[src/rtl/memory_access_ctrl.sv]
// Purpose : initiator-side sequencer for a single-port cs/en memory; read/write requests in,
//           read data out, plus a self-timed sweep writing INIT_VALUE to every location.
// Latency : write reaches memory 1 cycle after acceptance; rsp_valid is high in the 3rd cycle after a read is accepted.
// Backpr. : one request in flight; req_ready is low outside IDLE; rsp_valid/rsp_rdata hold until rsp_ready.
//
// Ports
//   clk, rst_n                         clock (rising edge), asynchronous active-low reset
//   req_valid/req_ready                request handshake; req_write selects write (1) or read (0)
//   req_addr, req_wdata                request address and write data, captured on acceptance
//   rsp_valid/rsp_ready, rsp_rdata     read response handshake and data
//   init_start, init_busy, init_done   sweep start (honoured in IDLE only), running flag, completion pulse
//   mem_cs, mem_en, mem_addr, mem_din  registered memory controls (en: 1 = write, 0 = read)
//   mem_q                              memory read data, valid while cs & ~en
module memory_access_ctrl #(
  parameter int                ADDR_W     = 4,
  parameter int                DATA_W     = 8,
  parameter logic [DATA_W-1:0] INIT_VALUE = '0
) (
  input  logic              clk,
  input  logic              rst_n,
  input  logic              req_valid,
  output logic              req_ready,
  input  logic              req_write,
  input  logic [ADDR_W-1:0] req_addr,
  input  logic [DATA_W-1:0] req_wdata,
  output logic              rsp_valid,
  input  logic              rsp_ready,
  output logic [DATA_W-1:0] rsp_rdata,
  input  logic              init_start,
  output logic              init_busy,
  output logic              init_done,
  output logic              mem_cs,
  output logic              mem_en,
  output logic [ADDR_W-1:0] mem_addr,
  output logic [DATA_W-1:0] mem_din,
  input  logic [DATA_W-1:0] mem_q
);

  typedef enum logic [2:0] {
    S_IDLE,
    S_WR,
    S_RD1,
    S_RD2,
    S_RSP,
    S_INIT
  } state_t;

  localparam logic [ADDR_W-1:0] LAST_ADDR = '1;

  state_t            state;
  state_t            state_nxt;
  logic [ADDR_W-1:0] cnt;
  logic [ADDR_W-1:0] cnt_nxt;
  logic              cs_nxt;
  logic              en_nxt;
  logic [ADDR_W-1:0] addr_nxt;
  logic [DATA_W-1:0] din_nxt;
  logic [DATA_W-1:0] rdata_nxt;
  logic              done_nxt;
  logic              accept;

  // init_start takes priority, so it masks req_ready in the same cycle.
  assign req_ready = (state == S_IDLE) && !init_start;
  assign accept    = req_valid && req_ready;
  assign init_busy = (state == S_INIT);

  // State register together with the registered memory/response outputs.
  // Every output register is loaded with the value belonging to the state
  // being entered, so the outputs line up exactly with the state they describe.
  always_ff @(posedge clk or negedge rst_n) begin
    if (!rst_n) begin
      state     <= S_IDLE;
      cnt       <= '0;
      mem_cs    <= 1'b0;
      mem_en    <= 1'b0;
      mem_addr  <= '0;
      mem_din   <= '0;
      rsp_valid <= 1'b0;
      rsp_rdata <= '0;
      init_done <= 1'b0;
    end else begin
      state     <= state_nxt;
      cnt       <= cnt_nxt;
      mem_cs    <= cs_nxt;
      mem_en    <= en_nxt;
      mem_addr  <= addr_nxt;
      mem_din   <= din_nxt;
      rsp_valid <= (state_nxt == S_RSP);
      rsp_rdata <= rdata_nxt;
      init_done <= done_nxt;
    end
  end

  // Next-state and next-output logic. Defaults describe the quiet IDLE bus.
  always_comb begin
    state_nxt = state;
    cnt_nxt   = cnt;
    cs_nxt    = 1'b0;
    en_nxt    = 1'b0;
    addr_nxt  = '0;
    din_nxt   = '0;
    rdata_nxt = rsp_rdata;
    done_nxt  = 1'b0;

    case (state)
      S_IDLE: begin
        if (init_start) begin
          // First sweep cycle drives address cnt, which is 0 here.
          state_nxt = S_INIT;
          cs_nxt    = 1'b1;
          en_nxt    = 1'b1;
          addr_nxt  = cnt;
          din_nxt   = INIT_VALUE;
        end else if (accept) begin
          cs_nxt   = 1'b1;
          addr_nxt = req_addr;
          if (req_write) begin
            state_nxt = S_WR;
            en_nxt    = 1'b1;
            din_nxt   = req_wdata;
          end else begin
            state_nxt = S_RD1;
          end
        end
      end

      S_WR: begin
        state_nxt = S_IDLE;
      end

      S_RD1: begin
        // Memory loads its output register at the end of RD1; keep the
        // read selected through RD2 because mem_q is gated by cs & ~en.
        state_nxt = S_RD2;
        cs_nxt    = 1'b1;
        addr_nxt  = mem_addr;
      end

      S_RD2: begin
        state_nxt = S_RSP;
        rdata_nxt = mem_q;
      end

      S_RSP: begin
        if (rsp_ready) begin
          state_nxt = S_IDLE;
        end
      end

      S_INIT: begin
        // mem_addr always equals cnt during the sweep; the counter wraps
        // back to 0 naturally after the last address.
        cnt_nxt = cnt + 1'b1;
        if (cnt == LAST_ADDR) begin
          state_nxt = S_IDLE;
          done_nxt  = 1'b1;
        end else begin
          cs_nxt   = 1'b1;
          en_nxt   = 1'b1;
          addr_nxt = cnt + 1'b1;
          din_nxt  = INIT_VALUE;
        end
      end

      default: begin
        state_nxt = S_IDLE;
      end
    endcase
  end

endmodule

[config.mk]
export PLATFORM = ihp-sg13g2
export DESIGN_NAME = memory_access_ctrl
export DESIGN_NICKNAME = d
export VERILOG_FILES = /design/src/rtl/memory_access_ctrl.sv
export SDC_FILE = /design/constraint.sdc
export NUM_CORES = 1
export LEC_CHECK = 0
export ABC_AREA = 1
export BUFFER_PORTS_ARGS = -buffer_cell sg13g2_buf_4
export CAP_MARGIN = 20
export CORE_ASPECT_RATIO = 1.4
export CORE_MARGIN = 20
export CORE_UTILIZATION = 29
export CTS_CLUSTER_DIAMETER = 40
export DETAILED_ROUTE_END_ITERATION = 16
export GPL_TIMING_DRIVEN = 1
export SYNTH_ARGS = -nofsm -noshare
export SYNTH_HDL_FRONTEND = slang
export SYNTH_SLANG_ARGS = --single-unit
export TNS_END_PERCENT = 20
[constraint.sdc]
create_clock -name clk -period 0.95 [get_ports clk]
set_input_delay 0.0475 -clock clk [delete_from_list [all_inputs] [get_ports clk]]
set_output_delay 0.0475 -clock clk [all_outputs]
set_load 0.01 [all_outputs]
[ihp-sg13g2_excerpts/config.mk]
# Excerpt of ihp-sg13g2/config.mk
# A value set with ?= is a default, which the design's own settings replace.
export DONT_USE_CELLS += \
sg13g2_lgcp_1 \
sg13g2_sighold \
sg13g2_slgcp_1 \
sg13g2_dfrbp_2
export IO_PLACER_V ?= Metal2
export IO_PLACER_H ?= Metal3
export CORE_MARGIN ?= 17.5
export PLACE_DENSITY ?= 0.65
export MIN_ROUTING_LAYER    ?= Metal2
export MAX_ROUTING_LAYER    ?= Metal5
[ihp-sg13g2_excerpts/tech.lef]
# Excerpt of ihp-sg13g2/lef/sg13g2_tech.lef
LAYER Metal1
  TYPE ROUTING ;
  DIRECTION HORIZONTAL ;
  PITCH 0.42 ;
  WIDTH 0.16 ;
END Metal1
LAYER Metal2
  TYPE ROUTING ;
  DIRECTION VERTICAL ;
  PITCH 0.48 ;
  WIDTH 0.20 ;
END Metal2
LAYER Metal3
  TYPE ROUTING ;
  DIRECTION HORIZONTAL ;
  PITCH 0.42 ;
  WIDTH 0.20 ;
END Metal3
LAYER Metal4
  TYPE ROUTING ;
  DIRECTION VERTICAL ;
  PITCH 0.48 ;
  WIDTH 0.20 ;
END Metal4
LAYER Metal5
  TYPE ROUTING ;
  DIRECTION HORIZONTAL ;
  PITCH 0.42 ;
  WIDTH 0.20 ;
END Metal5
# Excerpt of ihp-sg13g2/lef/sg13g2_stdcell.lef
SITE CoreSite
  CLASS CORE ;
  SIZE 0.48 BY 3.78 ;
END CoreSite
[ihp-sg13g2_excerpts/setRC.tcl]
# Excerpt of ihp-sg13g2/setRC.tcl
# Resistance in kohm and capacitance in pF, per um of wire. Final timing uses extracted values instead.
set_layer_rc -layer Metal2 -resistance 2.53519E-03 -capacitance 1.69121E-04
set_layer_rc -layer Metal3 -resistance 1.54329E-03 -capacitance 1.82832E-04
set_layer_rc -layer Metal4 -resistance 6.31424E-04 -capacitance 1.66454E-04
set_layer_rc -layer Metal5 -resistance 6.84051E-04 -capacitance 8.57431E-05
set_wire_rc -signal -resistance 2.07259E-03 -capacitance 1.73072E-04
set_wire_rc -clock -resistance 2.48603E-03 -capacitance 1.44812E-04
[ihp-sg13g2_excerpts/cells.lib]
/* Parts of the Liberty data used for synthesis and timing (excerpt, values as in the source).
   Cells: for some kinds of gate, the type with the most total area after synthesis of the first
   run. Some cells of the worst setup path after synthesis of the first run are included. Delay
   tables are given for some arcs of that path, cut to the rows and columns near its slews and
   loads. Other cells, attributes and tables are omitted. */
/* ihp-sg13g2/lib/sg13g2_stdcell_typ_1p20V_25C.lib */
library (sg13g2_stdcell_typ_1p20V_25C) {
  delay_model : table_lookup;
  capacitive_load_unit (1,pf);
  leakage_power_unit : "1pW";
  time_unit : "1ns";
  voltage_unit : "1V";
  nom_temperature : 25;
  nom_voltage : 1.2;
  operating_conditions (sg13g2_stdcell_typ_1p20V_25C) {
    process : 1;
    temperature : 25;
    voltage : 1.2;
  }
  lu_table_template (TIMING_DELAY_7x7ds1) {
    variable_1 : input_net_transition;
    variable_2 : total_output_net_capacitance;
  }
  cell (sg13g2_a21oi_1) {
    area : 9.072;
    pin (Y) {
      direction : "output";
      function : "!((A1*A2)+B1)";
      timing () {
        related_pin : "A1";
        timing_sense : negative_unate;
        timing_type : combinational;
        cell_fall (TIMING_DELAY_7x7ds1) {
          index_1 ("0.0186, 0.0966, 0.174");
          index_2 ("0.001, 0.0234");
          values ( \
            "0.0394872, 0.134277", \
            "0.0686326, 0.176287", \
            "0.0868663, 0.213236" \
          );
        }
      }
    }
    pin (A1) {
      direction : "input";
      capacitance : 0.00301392;
    }
    pin (A2) {
      direction : "input";
      capacitance : 0.00304949;
    }
    pin (B1) {
      direction : "input";
      capacitance : 0.00287829;
    }
  }
  cell (sg13g2_dfrbpq_1) {
    area : 48.9888;
    cell_leakage_power : 510.516;
    pin (Q) {
      direction : "output";
      function : "IQ";
      timing () {
        related_pin : "CLK";
        timing_sense : non_unate;
        timing_type : rising_edge;
        cell_fall (TIMING_DELAY_7x7ds1) {
          index_1 ("0.0186, 0.0966");
          index_2 ("0.001, 0.0234");
          values ( \
            "0.154285, 0.209118", \
            "0.191894, 0.246853" \
          );
        }
      }
    }
    pin (CLK) {
      direction : "input";
      capacitance : 0.00276968;
    }
    pin (D) {
      direction : "input";
      capacitance : 0.00141962;
    }
    pin (RESET_B) {
      direction : "input";
      capacitance : 0.00508666;
    }
    ff (IQ,IQN) {
      clear : "RESET_B'";
      clocked_on : "CLK";
      next_state : "D";
    }
  }
  cell (sg13g2_inv_1) {
    area : 5.4432;
    cell_leakage_power : 63.0032;
    pin (Y) {
      direction : "output";
      function : "!(A)";
      timing () {
        related_pin : "A";
        timing_sense : negative_unate;
        timing_type : combinational;
        cell_rise (TIMING_DELAY_7x7ds1) {
          index_1 ("0.0186, 0.0966");
          index_2 ("0.001, 0.0234, 0.039");
          values ( \
            "0.0205647, 0.0848969, 0.128137", \
            "0.0398334, 0.127379, 0.172342" \
          );
        }
      }
    }
    pin (A) {
      direction : "input";
      capacitance : 0.00286745;
    }
  }
  cell (sg13g2_mux2_1) {
    area : 18.144;
    cell_leakage_power : 246.339;
    pin (X) {
      direction : "output";
      function : "(!S*A0)+(S*A1)";
    }
    pin (A0) {
      direction : "input";
      capacitance : 0.00278055;
    }
    pin (A1) {
      direction : "input";
      capacitance : 0.00288461;
    }
    pin (S) {
      direction : "input";
      capacitance : 0.00505031;
    }
  }
  cell (sg13g2_nand2_1) {
    area : 7.2576;
    cell_leakage_power : 81.2456;
    pin (Y) {
      direction : "output";
      function : "!(A*B)";
    }
    pin (A) {
      direction : "input";
      capacitance : 0.00288593;
    }
    pin (B) {
      direction : "input";
      capacitance : 0.00297812;
    }
  }
  cell (sg13g2_nand2_2) {
    area : 10.8864;
    pin (Y) {
      direction : "output";
      function : "!(A*B)";
      timing () {
        related_pin : "A";
        timing_sense : negative_unate;
        timing_type : combinational;
        cell_fall (TIMING_DELAY_7x7ds1) {
          index_1 ("0.0186, 0.0966");
          index_2 ("0.001, 0.0468, 0.078");
          values ( \
            "0.027759, 0.128487, 0.194985", \
            "0.0486642, 0.169885, 0.237191" \
          );
        }
      }
    }
    pin (A) {
      direction : "input";
      capacitance : 0.00559162;
    }
    pin (B) {
      direction : "input";
      capacitance : 0.00571313;
    }
  }
  cell (sg13g2_nor2b_1) {
    area : 9.072;
    cell_leakage_power : 130.258;
    pin (Y) {
      direction : "output";
      function : "!(A+!B_N)";
    }
    pin (A) {
      direction : "input";
      capacitance : 0.00292348;
    }
    pin (B_N) {
      direction : "input";
      capacitance : 0.00226593;
    }
  }
}
# [After elaboration in Yosys (flattened, before gate mapping)]
# Index checks and enable logic that the tools add are counted.
[totals] word_cells=44 inputBits=26 regBits=31 output_inout_bits=26
[classes] reduce_logical=4 n_eq_ne=6 add_sub_neg=1 mux=24
[op_table] operator="$mux W8" count=4
[op_table] operator="$pmux W3 S5" count=1
[op_table] operator="$mux W3" count=4
[op_table] operator="$mux W4" count=3
[op_table] operator="$pmux W4 S3" count=1
[op_table] operator="$eq A3 B3 Y1 const B" count=3
[op_table] operator="$mux W1" count=8
[op_table] operator="$eq A3 B2 Y1 const B" count=2
[op_table] operator="$add A4 B1 Y4 const B" count=1
[op_table] operator="$eq A4 B4 Y1 const B" count=1
[op_table] operator="$logic_not A3 Y1" count=1
[op_table] operator="$pmux W1 S3" count=1
[op_table] operator="$logic_and A1 B1 Y1" count=2
[op_table] operator="$mux W2" count=1
[op_table] operator="$pmux W1 S2" count=1
[op_table] operator="$logic_not A1 Y1" count=1

# [Logic depth before layout (Yosys ltp)]
# Gate-level depths: netlist of the first run.
[logic_depth] depth_word=7 ltp_mapped=7 mapped_depth_nobuf=7

# [Worst setup path after synthesis of the first run]
# No wires, ideal clock.
[synth_timing] path_type="register -> register" startpoint="reg state[2]" endpoint="reg mem_cs" t_arrival_ps=659 n_path_buf=0 required_time_ps=832 period_less_slack_ps=778 path_stages_with_launch=8 slack_ps=172 setup_ps=118 path_cell_list="dfrbpq_1 > nor2_2 > nand2_1 > nor2_2 > nand2_2 > inv_1 > a21oi_1 > nand2_1"
[synth_between] elab_chain_cells=6 word_cells_on_any_way=8 cone_classes="2 x eq/ne; 3 x mux; 3 x reduce/logical"
[synth_rtl] element="start, declared" line_no="50" source="state_t state;"
[synth_rtl] element="start signal, assigned" line_no="82" source="state <= state_nxt;"
[synth_rtl] element="$logic_not A3 Y1" line_no="63" source="assign req_ready = (state == S_IDLE) && !init_start;"
[synth_rtl] element="$logic_and A1 B1 Y1" line_no="63"
[synth_rtl] element="named net req_ready" line_no="22" source="output logic req_ready,"
[synth_rtl] element="$logic_and A1 B1 Y1" line_no="64" source="assign accept = req_valid && req_ready;"
[synth_rtl] element="$mux W1" line_no="114" source="end else if (accept) begin"
[synth_rtl] element="$mux W1" line_no="107" source="if (init_start) begin"
[synth_rtl] element="$pmux W1 S3" line_no="105" source="case (state)"
[synth_rtl] element="named net cs_nxt" line_no="54" source="logic cs_nxt;"
[synth_rtl] element="end signal, assigned" line_no="84" source="mem_cs <= cs_nxt;"
[synth_rtl] element="end, declared" line_no="32" source="output logic mem_cs,"
# The timed path passes the listed nets, and every way through them passes these cells.
# A chain may end at the register's enable or synchronous reset.

# [Final worst setup path of the first run]
[layout_timing] startpoint="reg state[2]" endpoint="reg mem_din[4]"
[layout_between] elab_chain_cells=6
[layout_rtl] element="$logic_not A3 Y1 (*)" line_no="63, 105"
[layout_rtl] element="$logic_and A1 B1 Y1" line_no="63"
[layout_rtl] element="$logic_and A1 B1 Y1" line_no="64"
[layout_rtl] element="$mux W8" line_no="114"
[layout_rtl] element="$mux W8" line_no="107"
[layout_rtl] element="$mux W8 (*)"
[layout_rtl] element="named net din_nxt[4]" line_no="57" source="logic [DATA_W-1:0] din_nxt;"
[layout_rtl] element="end signal, assigned" line_no="87" source="mem_din <= din_nxt;"
[layout_rtl] element="end, declared" line_no="35" source="output logic [DATA_W-1:0] mem_din,"
# The timed path passes the listed nets; every way through them passes the cells marked *.

# [Cells and area after synthesis of the first run, for the excerpt's cell types]
[synth_cells_by_type] lib_cell="dfrbpq_1" count=31 total_area_um2=1518.7
[synth_cells_by_type] lib_cell="mux2_1" count=8 total_area_um2=145.2
[synth_cells_by_type] lib_cell="nand2_1" count=18 total_area_um2=130.6
[synth_cells_by_type] lib_cell="nor2b_1" count=8 total_area_um2=72.6
[synth_cells_by_type] lib_cell="inv_1" count=12 total_area_um2=65.3
[synth_cells_by_type] lib_cell="a21oi_1" count=4 total_area_um2=36.3
[synth_cells_by_type] lib_cell="nand2_2" count=1 total_area_um2=10.9
[synth_cells_by_type] lib_cell="types not in the excerpt (13)" count=35 total_area_um2=341.1
[synth_cells_by_type] lib_cell="total" count=117 total_area_um2=2320.6

# [Cell delays on the worst setup path before layout of the first run]
# No wires, ideal clock.
[synth_launch] path_type="register -> register" launch_clk_at_ns=0.0000
[synth_arcs] lib_cell="dfrbpq_1" arc="CLK -> Q" edges="rise -> fall" in_slew_ns=0.0000 fanout=5 load_pF=0.0176 arc_delay_ns=0.1859
[synth_arcs] lib_cell="nor2_2" arc="A -> Y" edges="fall -> rise" in_slew_ns=0.0620 fanout=2 load_pF=0.0058 arc_delay_ns=0.0677
[synth_arcs] lib_cell="nand2_1" arc="A -> Y" edges="rise -> fall" in_slew_ns=0.0481 fanout=1 load_pF=0.0055 arc_delay_ns=0.0589
[synth_arcs] lib_cell="nor2_2" arc="B -> Y" edges="fall -> rise" in_slew_ns=0.0482 fanout=2 load_pF=0.0157 arc_delay_ns=0.0869
[synth_arcs] lib_cell="nand2_2" arc="A -> Y" edges="rise -> fall" in_slew_ns=0.0856 fanout=2 load_pF=0.0083 arc_delay_ns=0.0645
[synth_arcs] lib_cell="inv_1" arc="A -> Y" edges="fall -> rise" in_slew_ns=0.0486 fanout=5 load_pF=0.0147 arc_delay_ns=0.0728
[synth_arcs] lib_cell="a21oi_1" arc="A1 -> Y" edges="rise -> fall" in_slew_ns=0.0713 fanout=2 load_pF=0.0057 arc_delay_ns=0.0808
[synth_arcs] lib_cell="nand2_1" arc="B -> Y" edges="fall -> rise" in_slew_ns=0.0613 fanout=1 load_pF=0.0014 arc_delay_ns=0.0419
[synth_capture] t_arrival_ns=0.6593 required_time_ns=0.8317 slack_ns=0.1723

==> results of run 1 <==
## per-layer routing
layer / routed length, um / track usage (%)
Metal2: 2830 / 11.1
Metal3: 2000 / 6.45
Metal4: 15 / 0
Metal5: 0 / 0
## cell families after synthesis
group | Yosys count
xor+xnor | 1
buf+inv | 15
compound gates | 7
mux | 8
simple gates | 55
flops | 31
## report_power, final
part           total, mW  switching (mW)  internal, mW
registers           2.51           0.157          2.36
clock network      0.632           0.283         0.348
logic               1.15           0.493         0.660
## stage by stage
step	setup slack [ns]	hold slack, ns	util (%)
floorplan	0.172	0.128	-
global placement	0.00931	0.202	40.4
detailed placement	-0.00372	0.202	40.4
CTS	0.0527	0.0139	44.3
global route	0.00273	0.00626	44.4
finish	0.0889	0.0217	44.4
## state kept, by name, indices dropped and copies added (netlist names)
name       count
cnt            4
mem_cs         1
rsp_rdata      8
mem_addr       4
mem_din        8
mem_en         1
init_done      1
state          3
rsp_valid      1
## layout by cell type, fill, tap and decap left out
cell	count
o21ai_1	1
xnor2_1	1
inv_4	1
buf_1	8
dlygate4sd3_1	8
mux2_1	8
nor2b_2	2
a21oi_1	4
nor3_2	1
nand2_1	17
nor2_2	5
buf_2	2
nor2_1	9
buf_4	62
nand2b_1	1
nor2b_1	8
inv_1	13
dfrbpq_1	31
nor3_1	3
nand2_2	2
a21o_1	2
nand3_1	7
## cell type report
| type | count | share of cell area (%) |
|---|---|---|
| multi-input combinational | 71 | 20.8 |
| timing repair buffer | 71 | 28.6 |
| sequential | 31 | 44.5 |
| clock buffer | 9 | 3.82 |
| clock inverter | 1 | 0.159 |
| inverter | 13 | 2.23 |
## how the worst max path moves through the flow
stage                  startpoint                        to  slack, ns  cells after the start
4_1_cts        state[1]$_DFF_PN0_  rsp_rdata[5]$_DFFE_PN0P_       0.05                      5
2_1_floorplan  state[2]$_DFF_PN0_          mem_cs$_DFF_PN0_       0.17                      7
3_5_place_dp   state[1]$_DFF_PN0_   mem_addr[2]$_DFFE_PN0N_     -0.004                      5
5_1_grt        state[1]$_DFF_PN0_  rsp_rdata[5]$_DFFE_PN0P_      0.003                      5
6_report       state[2]$_DFF_PN0_      mem_din[4]$_DFF_PN0_       0.09                      7
3_3_place_gp   state[1]$_DFF_PN0_   mem_addr[2]$_DFFE_PN0N_      0.009                      5
## worst max-delay path, cell delays in order, from the launching register on
cell and delay (ns):
dfrbpq_1 0.21, nor2_2 0.07, nand2_1 0.07, nor2_2 0.08, nand2_2 0.07, nor2_2 0.10
inv_4 0.06, nor2b_1 0.07
## what timing repair did
item,4_1_cts,5_1_grt
pin swaps,0,0
hold buffers,8,0
resized for setup,0,3
endpoints found under the hold margin,8,0
setup buffers,3,0
setup endpoints to repair,2,11
==> results.cfg, run 1 <==
[clock_network]
clock_tree.root_cell = buf_4
cts_tree = done
htreeDepth = 3
cts_buffers = 9
cts.sinks = 31
path_clk_slew_ns = 0.04
clockBufferDepth = 2
worstSkewPairLatency_ns = 0.22

[synthesis]
yosys.area_share.xor_xnor_pct = 0.625
ys_top_cells_by_area = dfrbpq_1 65%, mux2_1 6.3%, nand2_1 5.6%, nor2b_1 3.1%, inv_1 2.8%
yosysMostFrequentCell = dfrbpq_1
synth_ff_type = dfrbpq_1
muxShareOfSynthArea_pct = 6.25
synth_comb_area_leader = simple AND/OR/NAND/NOR gates
ys_types = 20
synth_cells = 117
synth_compound_area_share_pct = 3.05
synth-seq-cells = 31
synth_top_cell_area_share_pct = 65.4
yosys.area.top_type = dfrbpq_1
syn_area_per_cell_um2 = 19.8
ys_seq_area_share_pct = 65.4
yosys-top-cells-count = 31 x dfrbpq_1, 18 x nand2_1, 12 x inv_1, 9 x nor2_1
syn_nets = 143
yosys_warnings = 1
synth_area_um2 = 2320
synth-simple-area-share_pct = 20.5

[power_and_ir_drop]
finalPower_mw = 4.30
vdd_drop_max_mv = 8.16
powerDensity_nw_per_um2 = 1260
total_leakage_power_nw = 291

[worst_hold_path]
min_from = mem_q[1]
min_to = rsp_rdata[1]$_DFFE_PN0P_
holdPathStages = 2
hold_path.class = in2reg

[finish]
multi_input_area_um2 = 709
layout.cells.non_filler = 196
n_fill_cell = 467
area_growth_pct = 47.2
fin_nets = 223
drive_gt1_share_pct = 38.3
register_area_um2 = 1520
fin_area_um2 = 3420
n_antenna_cell = 0

[critical_path]
path_class = reg2reg
start_kind = flop
worstPathRequired_ns = 1.04
crit_fanout = 8
r2r_start = state[2]$_DFF_PN0_
crit_path_end_kind = flop
ff2ff_setup_slack_ns = 0.09
arrival_ns = 0.95
reg2reg_to = mem_din[4]$_DFF_PN0_
r2r_cells = 7

[route]
via_count = 994
via_per_inst = 5.07
drcViolationCount = 0
initialDrtViolationCount = 23
drtAntennaViolNets = 0
drt-total-wl_um = 4850
wire_per_inst_um = 24.7
firstDrtPassIters = 4

[placement]
placed_area_um2 = 3110
dp.cells = 175
dp_hpwl_um = 3920
portBuffers = 51
gp_congestion = 0.548

[timing]
slew_headroom_pct = 91.3
tightest_slew_ns = 0.218
fin_crit_ns = 0.861
hold_viol_final = 0
slew_viol_final = 0
fin_setup_tns_ns = 0
fin_skew_ns = 0.00310
rsz0062_at_grt = no
fmax_mhz = 1160
finalSetupViolCount = 0
drv_fanout = 0
fin_crit_sh_pct = 90.6

[die]
die_w_um = 116
pin_count = 52
core_um2 = 7690
rows = 27
dieArea_um2 = 16900
initial_core_util_pct = 30.2
fp.dieH_um = 146
taps = 0

[grt]
antenna_found_initial = 0
grt_max_degree = 9
grt_pass1_wl_um = 7240
overflow = 0
grt_pass1_vias = 1044
track_usage_pct = 4.23

[outcome]
outcome = finished clean

[run]
drv_cap = 0
Note: power is estimated with default switching activity, not from simulation.
==> inputs of run 2 (changes only) <==
--- a/config.mk
+++ b/config.mk
@@ -14,6 +14,7 @@
 export CTS_CLUSTER_DIAMETER = 40
 export DETAILED_ROUTE_END_ITERATION = 16
 export GPL_TIMING_DRIVEN = 1
+export RECOVER_POWER = 50
 export SYNTH_ARGS = -nofsm -noshare
 export SYNTH_HDL_FRONTEND = slang
 export SYNTH_SLANG_ARGS = --single-unit
==> run 2 against run 1 <==
  * Clock skew is essentially flat
  * First-iteration DRC count increased by 17%
  * Global-route usage unchanged
  * Design area shrank 1.8%
  * Clock power barely moved
  * Wire length up 0.10%
  * Non-clock buffer count did not move
  * Combinational power about the same
  * Register-to-register slack hardly changed
  * Sequential power hardly changed
  * Critical endpoint unchanged
==> results.cfg, run 2 (synthesis results as in run 1) <==
[finish]
fin_nets = 223
n_antenna_cell = 0
fin_area_um2 = 3350
drive_gt1_share_pct = 31.6
final_common_cell = buf_4
most-common-layout-cells = 51 x buf_4, 31 x dfrbpq_1, 18 x buf_1, 17 x nand2_1, 13 x inv_1
top_regs = mem_din (8), rsp_rdata (8)
area_growth_pct = 44.6

[grt]
overflow = 0
track_usage_pct = 4.23
grt_pass1_wl_um = 7240
antenna_found_initial = 0
grt_pass1_vias = 1044
grt_max_degree = 9

[timing]
tightest_slew_ns = 0.218
fin_crit_ns = 0.859
fin_setup_tns_ns = 0
fmax_mhz = 1160
rsz0062_at_grt = no
hold_viol_final = 0
drv_fanout = 0
finalSetupViolCount = 0
fin_skew_ns = 0.00298
slew_headroom_pct = 91.3
slew_viol_final = 0
fin_crit_sh_pct = 90.4

[placement]
placed_area_um2 = 3110
gp_congestion = 0.548
portBuffers = 51
dp_hpwl_um = 3920

[critical_path]
crit_fanout = 8
cp.buffers_inverters = 1
start_kind = flop
arrival_ns = 0.94
crit_chain = nor2_2 -> nand2_1 -> nor2_2 -> nand2_2 -> nor2_2 -> inv_4 -> nor2b_1
cp_slowest_cell = dfrbpq_1
crit_family = simple AND/OR/NAND/NOR gates
crit_path_end_kind = flop
crit_path_frequent_cell = nor2_2
path_class = reg2reg
slowest_delay_ns = 0.21
worstPathRequired_ns = 1.04

[clock_network]
path_clk_slew_ns = 0.04
cts.sinks = 31
worstSkewPairLatency_ns = 0.21
cts_tree = done
clockBufferDepth = 2
htreeDepth = 3
clock_tree.root_cell = buf_4
cts_buffers = 9

[die]
pin_count = 52
core_um2 = 7690
rows = 27
die_w_um = 116
taps = 0
initial_core_util_pct = 30.2
dieArea_um2 = 16900
fp.dieH_um = 146

[power_and_ir_drop]
vdd_drop_max_mv = 8.17
powerDensity_nw_per_um2 = 1270
total_leakage_power_nw = 292

[route]
initialDrtViolationCount = 27
wire_per_inst_um = 24.8
firstDrtPassIters = 4
via_per_inst = 5.08
drt-total-wl_um = 4850
drcViolationCount = 0
drtAntennaViolNets = 0
via_count = 996

[run]
drv_cap = 0

[outcome]
outcome = finished clean

[worst_hold_path]
hold_path.class = in2reg
==> run 2: path summary, 6_finish.rpt <==
kind                                     startpoint                  endpoint  slack, ns  cells after the start
max                              state[2]$_DFF_PN0_      mem_din[4]$_DFF_PN0_       0.09                      7
min                                        mem_q[1]  rsp_rdata[1]$_DFFE_PN0P_       0.02                      2
max reg2reg                      state[2]$_DFF_PN0_      mem_din[4]$_DFF_PN0_       0.09                      7
min reg2reg                rsp_rdata[0]$_DFFE_PN0P_  rsp_rdata[0]$_DFFE_PN0P_       0.32                      1
max in group asynchronous                     rst_n  rsp_rdata[3]$_DFFE_PN0P_       0.37                      3
min in group asynchronous                     rst_n   mem_addr[1]$_DFFE_PN0N_       0.14                      1
==> run 2: cell type report <==
type	instances	area [um^2]
Clock buffer	9	131
Clock inverter	1	5.44
Fill cell	475	4340
Inverter	13	76.2
Multi-Input combinational cell	71	709
Sequential cell	31	1520
Timing Repair Buffer	71	914
==> run 2: routing by layer <==
metal	routed length (um)	part of all wire, %	track usage, %
Metal2	2840	59	11.1
Metal3	2000	41	6.45
Metal4	15	0.31	0
Metal5	0	0	0
==> run 2: where the power goes <==
group / internal (mW) / switching, mW
registers: 2.36 / 0.155
clock network: 0.348 / 0.282
logic: 0.628 / 0.493
total: 3.33 / 0.930
==> run 2: through the flow <==
step / utilization [%] / cells / power (mW) / hold slack [ns] / worst slack [ns]
after floorplan: - / 117 / 3.03 / 0.128 / 0.172
after global placement: 40.4 / 175 / 3.65 / 0.202 / 0.00931
after detailed placement: 40.4 / 175 / 3.66 / 0.202 / -0.00372
after CTS: 44.3 / 196 / 4.35 / 0.0139 / 0.0527
after global routing: 43.6 / 196 / 4.48 / 0.00626 / 0.00273
final: 43.6 / 196 / 4.26 / 0.0238 / 0.0913
==> run 2: repair_timing <==
action                                  4_1_cts  5_1_grt
hold buffers                                  8        0
resized for setup                             0        3
setup buffers                                 3        0
endpoints found under the hold margin         8        0
endpoints found under the setup margin        2       11
==> run 2: worst register-to-register path, stage by stage, from the launching register on <==
cell and delay (ns):
dfrbpq_1 0.21, nor2_2 0.07, nand2_1 0.06, nor2_2 0.08, nand2_2 0.07, nor2_2 0.10
inv_4 0.06, nor2b_1 0.07
==> inputs of run 3 (changes only) <==
--- a/config.mk
+++ b/config.mk
@@ -5,7 +5,6 @@
 export SDC_FILE = /design/constraint.sdc
 export NUM_CORES = 1
 export LEC_CHECK = 0
-export ABC_AREA = 1
 export BUFFER_PORTS_ARGS = -buffer_cell sg13g2_buf_4
 export CAP_MARGIN = 20
 export CORE_ASPECT_RATIO = 1.4
==> run 3 against run 2 <==
  * First-iteration DRC count increased by 59%
  * Combinational power is 14% higher
  * Non-clock buffer count is 13 higher
  * Largest power group unchanged
==> results.cfg, run 3 <==
[power_and_ir_drop]
powerDensity_nw_per_um2 = 1260
vdd_drop_max_mv = 6.63
switching_share_pct = 22.8
combinationalPowerShare_pct = 28.4
p_clk_share_pct = 14.3
total_leakage_power_nw = 290
finalPower_mw = 4.50
seqPwrFrac_pct = 57.3
switchingPower_mw = 1.03
power.internal_mw = 3.48

[finish]
area_growth_pct = 50.8
n_antenna_cell = 0
drive_gt1_share_pct = 33.7
most-common-layout-cells = 55 x buf_4, 29 x dfrbpq_1, 21 x buf_1, 11 x dlygate4sd3_1, 10 x and2_1
final_common_cell = buf_4
top_regs = mem_din (8), rsp_rdata (8)
layout.cells.non_filler = 199
fin_nets = 226

[synthesis]
synth_top_cell_area_share_pct = 64.2
yosys.area_share.xor_xnor_pct = 4.30
synth_comb_area_leader = simple AND/OR/NAND/NOR gates
synth_area_um2 = 2360
yosys.area.top_type = dfrbpq_1
yosys-top-cells-count = 31 x dfrbpq_1, 11 x and2_1, 8 x mux2_1, 8 x nand2_1, 7 x a22oi_1
synth_compound_area_share_pct = 7.28
synth-seq-cells = 31
syn_area_per_cell_um2 = 21.7
yosys_warnings = 1
synth-simple-area-share_pct = 14.6
ys_top_cells_by_area = dfrbpq_1 64%, mux2_1 6.1%, and2_1 4.2%, a22oi_1 3.2%, a21o_1 2.7%
yosysMostFrequentCell = dfrbpq_1
syn_nets = 135
ys_types = 24
ys_seq_area_share_pct = 64.2
muxShareOfSynthArea_pct = 6.14
synth_ff_type = dfrbpq_1
synth_cells = 109

[critical_path]
crit_fanout = 5
arrival_ns = 1.01
crit_path_end_kind = flop
cp_slowest_cell = dfrbpq_2
start_kind = flop
r2r_cells = 6
path_class = reg2reg
reg2reg_to = cnt[0]$_DFFE_PN0P_
r2r_start = state[1]$_DFF_PN0_
crit_family = buffers and inverters
cp.buffers_inverters = 4
crit_chain = buf_2 -> nand3b_1 -> buf_2 -> buf_1 -> buf_1 -> xnor2_1
worstPathRequired_ns = 1.04
slowest_delay_ns = 0.19
worst-path-stages = 6
ff2ff_setup_slack_ns = 0.03

[route]
via_count = 1077
drtAntennaViolNets = 0
firstDrtPassIters = 4
via_per_inst = 5.41
wire_per_inst_um = 26.0
drt-total-wl_um = 5170
drcViolationCount = 0
initialDrtViolationCount = 43

[timing]
rsz0062_at_grt = yes
tightest_slew_ns = 0.226
slew_headroom_pct = 91.0
fmax_mhz = 1090
slew_viol_final = 0
hold_slack_ns = 0.0225
hold_viol_final = 0
drv_fanout = 0
fin_ws_ns = 0.0309
fin_crit_sh_pct = 96.7
fin_skew_ns = 0.00368
finalSetupViolCount = 0
fin_crit_ns = 0.919

[clock_network]
cts_tree = done
worstSkewPairLatency_ns = 0.22
clockBufferDepth = 2
cts_buffers = 9
htreeDepth = 3
cts.sinks = 31
clock_tree.root_cell = buf_4
path_clk_slew_ns = 0.04

[grt]
grt_pass1_vias = 1092
grt_pass1_wl_um = 7700
grt_max_degree = 9
overflow = 0
track_usage_pct = 4.34
antenna_found_initial = 0

[worst_hold_path]
min_from = mem_q[0]
hold_path.class = in2reg
holdPathStages = 2
min_to = rsp_rdata[0]$_DFFE_PN0P_

[die]
initial_core_util_pct = 30.5
rows = 27
core_um2 = 7740
die_w_um = 116
taps = 0
pin_count = 52
fp.dieH_um = 147
dieArea_um2 = 17100

[placement]
dpl_worst_slack_ns = 0.0277
gp_congestion = 0.558
portBuffers = 51
dp_hpwl_um = 4020
dp.cells = 172

[run]
drv_cap = 0

[outcome]
outcome = finished clean
-- run 3: cell count changes after synthesis, sizes merged, moves of 7 or more --
cell   previous run  this run
nor2             14         5
and2              0        11
nand2            19         8
inv              13         6
a22oi             0         7
nor2b            10         1
-- run 3: cells by family after synthesis --
logic type / count (synthesis)
buffers and inverters: 10
multiplexers: 8
XOR/XNOR: 7
AND/OR/NAND/NOR: 38
flip-flops: 31
AO/OA/AOI/OAI: 15
-- run 3: power groups by stage --
stage / clock (mW) / sequential, mW / combinational (mW)
5_1_grt: 0.710 / 2.62 / 1.40
3_5_place_dp: 0 / 2.60 / 1.22
6_report: 0.645 / 2.58 / 1.28
3_3_place_gp: 0 / 2.59 / 1.20
2_1_floorplan: 0 / 2.60 / 0.538
4_1_cts: 0.662 / 2.58 / 1.28
-- run 3: worst max-delay path by stage --
stage                        from                    to  slack, ns
2_1_floorplan  state[2]$_DFF_PN0_  mem_din[0]$_DFF_PN0_       0.08
5_1_grt        state[1]$_DFF_PN0_    cnt[0]$_DFFE_PN0P_      -0.03
3_5_place_dp   state[1]$_DFF_PN0_  mem_din[2]$_DFF_PN0_       0.03
4_1_cts        state[1]$_DFF_PN0_    cnt[3]$_DFFE_PN0P_      0.001
6_report       state[1]$_DFF_PN0_    cnt[0]$_DFFE_PN0P_       0.03
3_3_place_gp   state[2]$_DFF_PN0_  mem_din[3]$_DFF_PN0_       0.05
-- run 3: per-stage QoR --
stage          utilization, %  setup TNS, ns  area (um^2)
6_report                 46.1              0         3570
3_3_place_gp             41.2              0         3190
2_1_floorplan               -              0         2360
4_1_cts                  45.4              0         3510
5_1_grt                  46.1         -0.167         3570
3_5_place_dp             41.2              0         3190
-- run 3: final cells by class --
| cell class | instances | area (um^2) |
|---|---|---|
| multi-input combinational | 68 | 787 |
| inverter | 6 | 34.5 |
| sequential | 31 | 1520 |
| fill | 449 | 4170 |
| timing repair buffer | 84 | 1090 |
| clock inverter | 1 | 5.44 |
| clock buffer | 9 | 131 |
-- run 3: what timing repair did --
action / 4_1_cts / 5_1_grt
resized for setup: 1 / 8
setup buffers: 1 / 5
setup endpoints to repair: 2 / 23
pin swaps: 0 / 6
endpoints found under the hold margin: 10 / 1
hold buffers: 10 / 1
-- run 3: layer usage --
metal,share of wire (%),wire length [um],up-vias,track usage [%]
Metal1,-,-,575,-
Metal2,58,3020,485,12.0
Metal3,41,2100,17,6.12
Metal4,1.1,57,0,0
Metal5,0,0,-,0
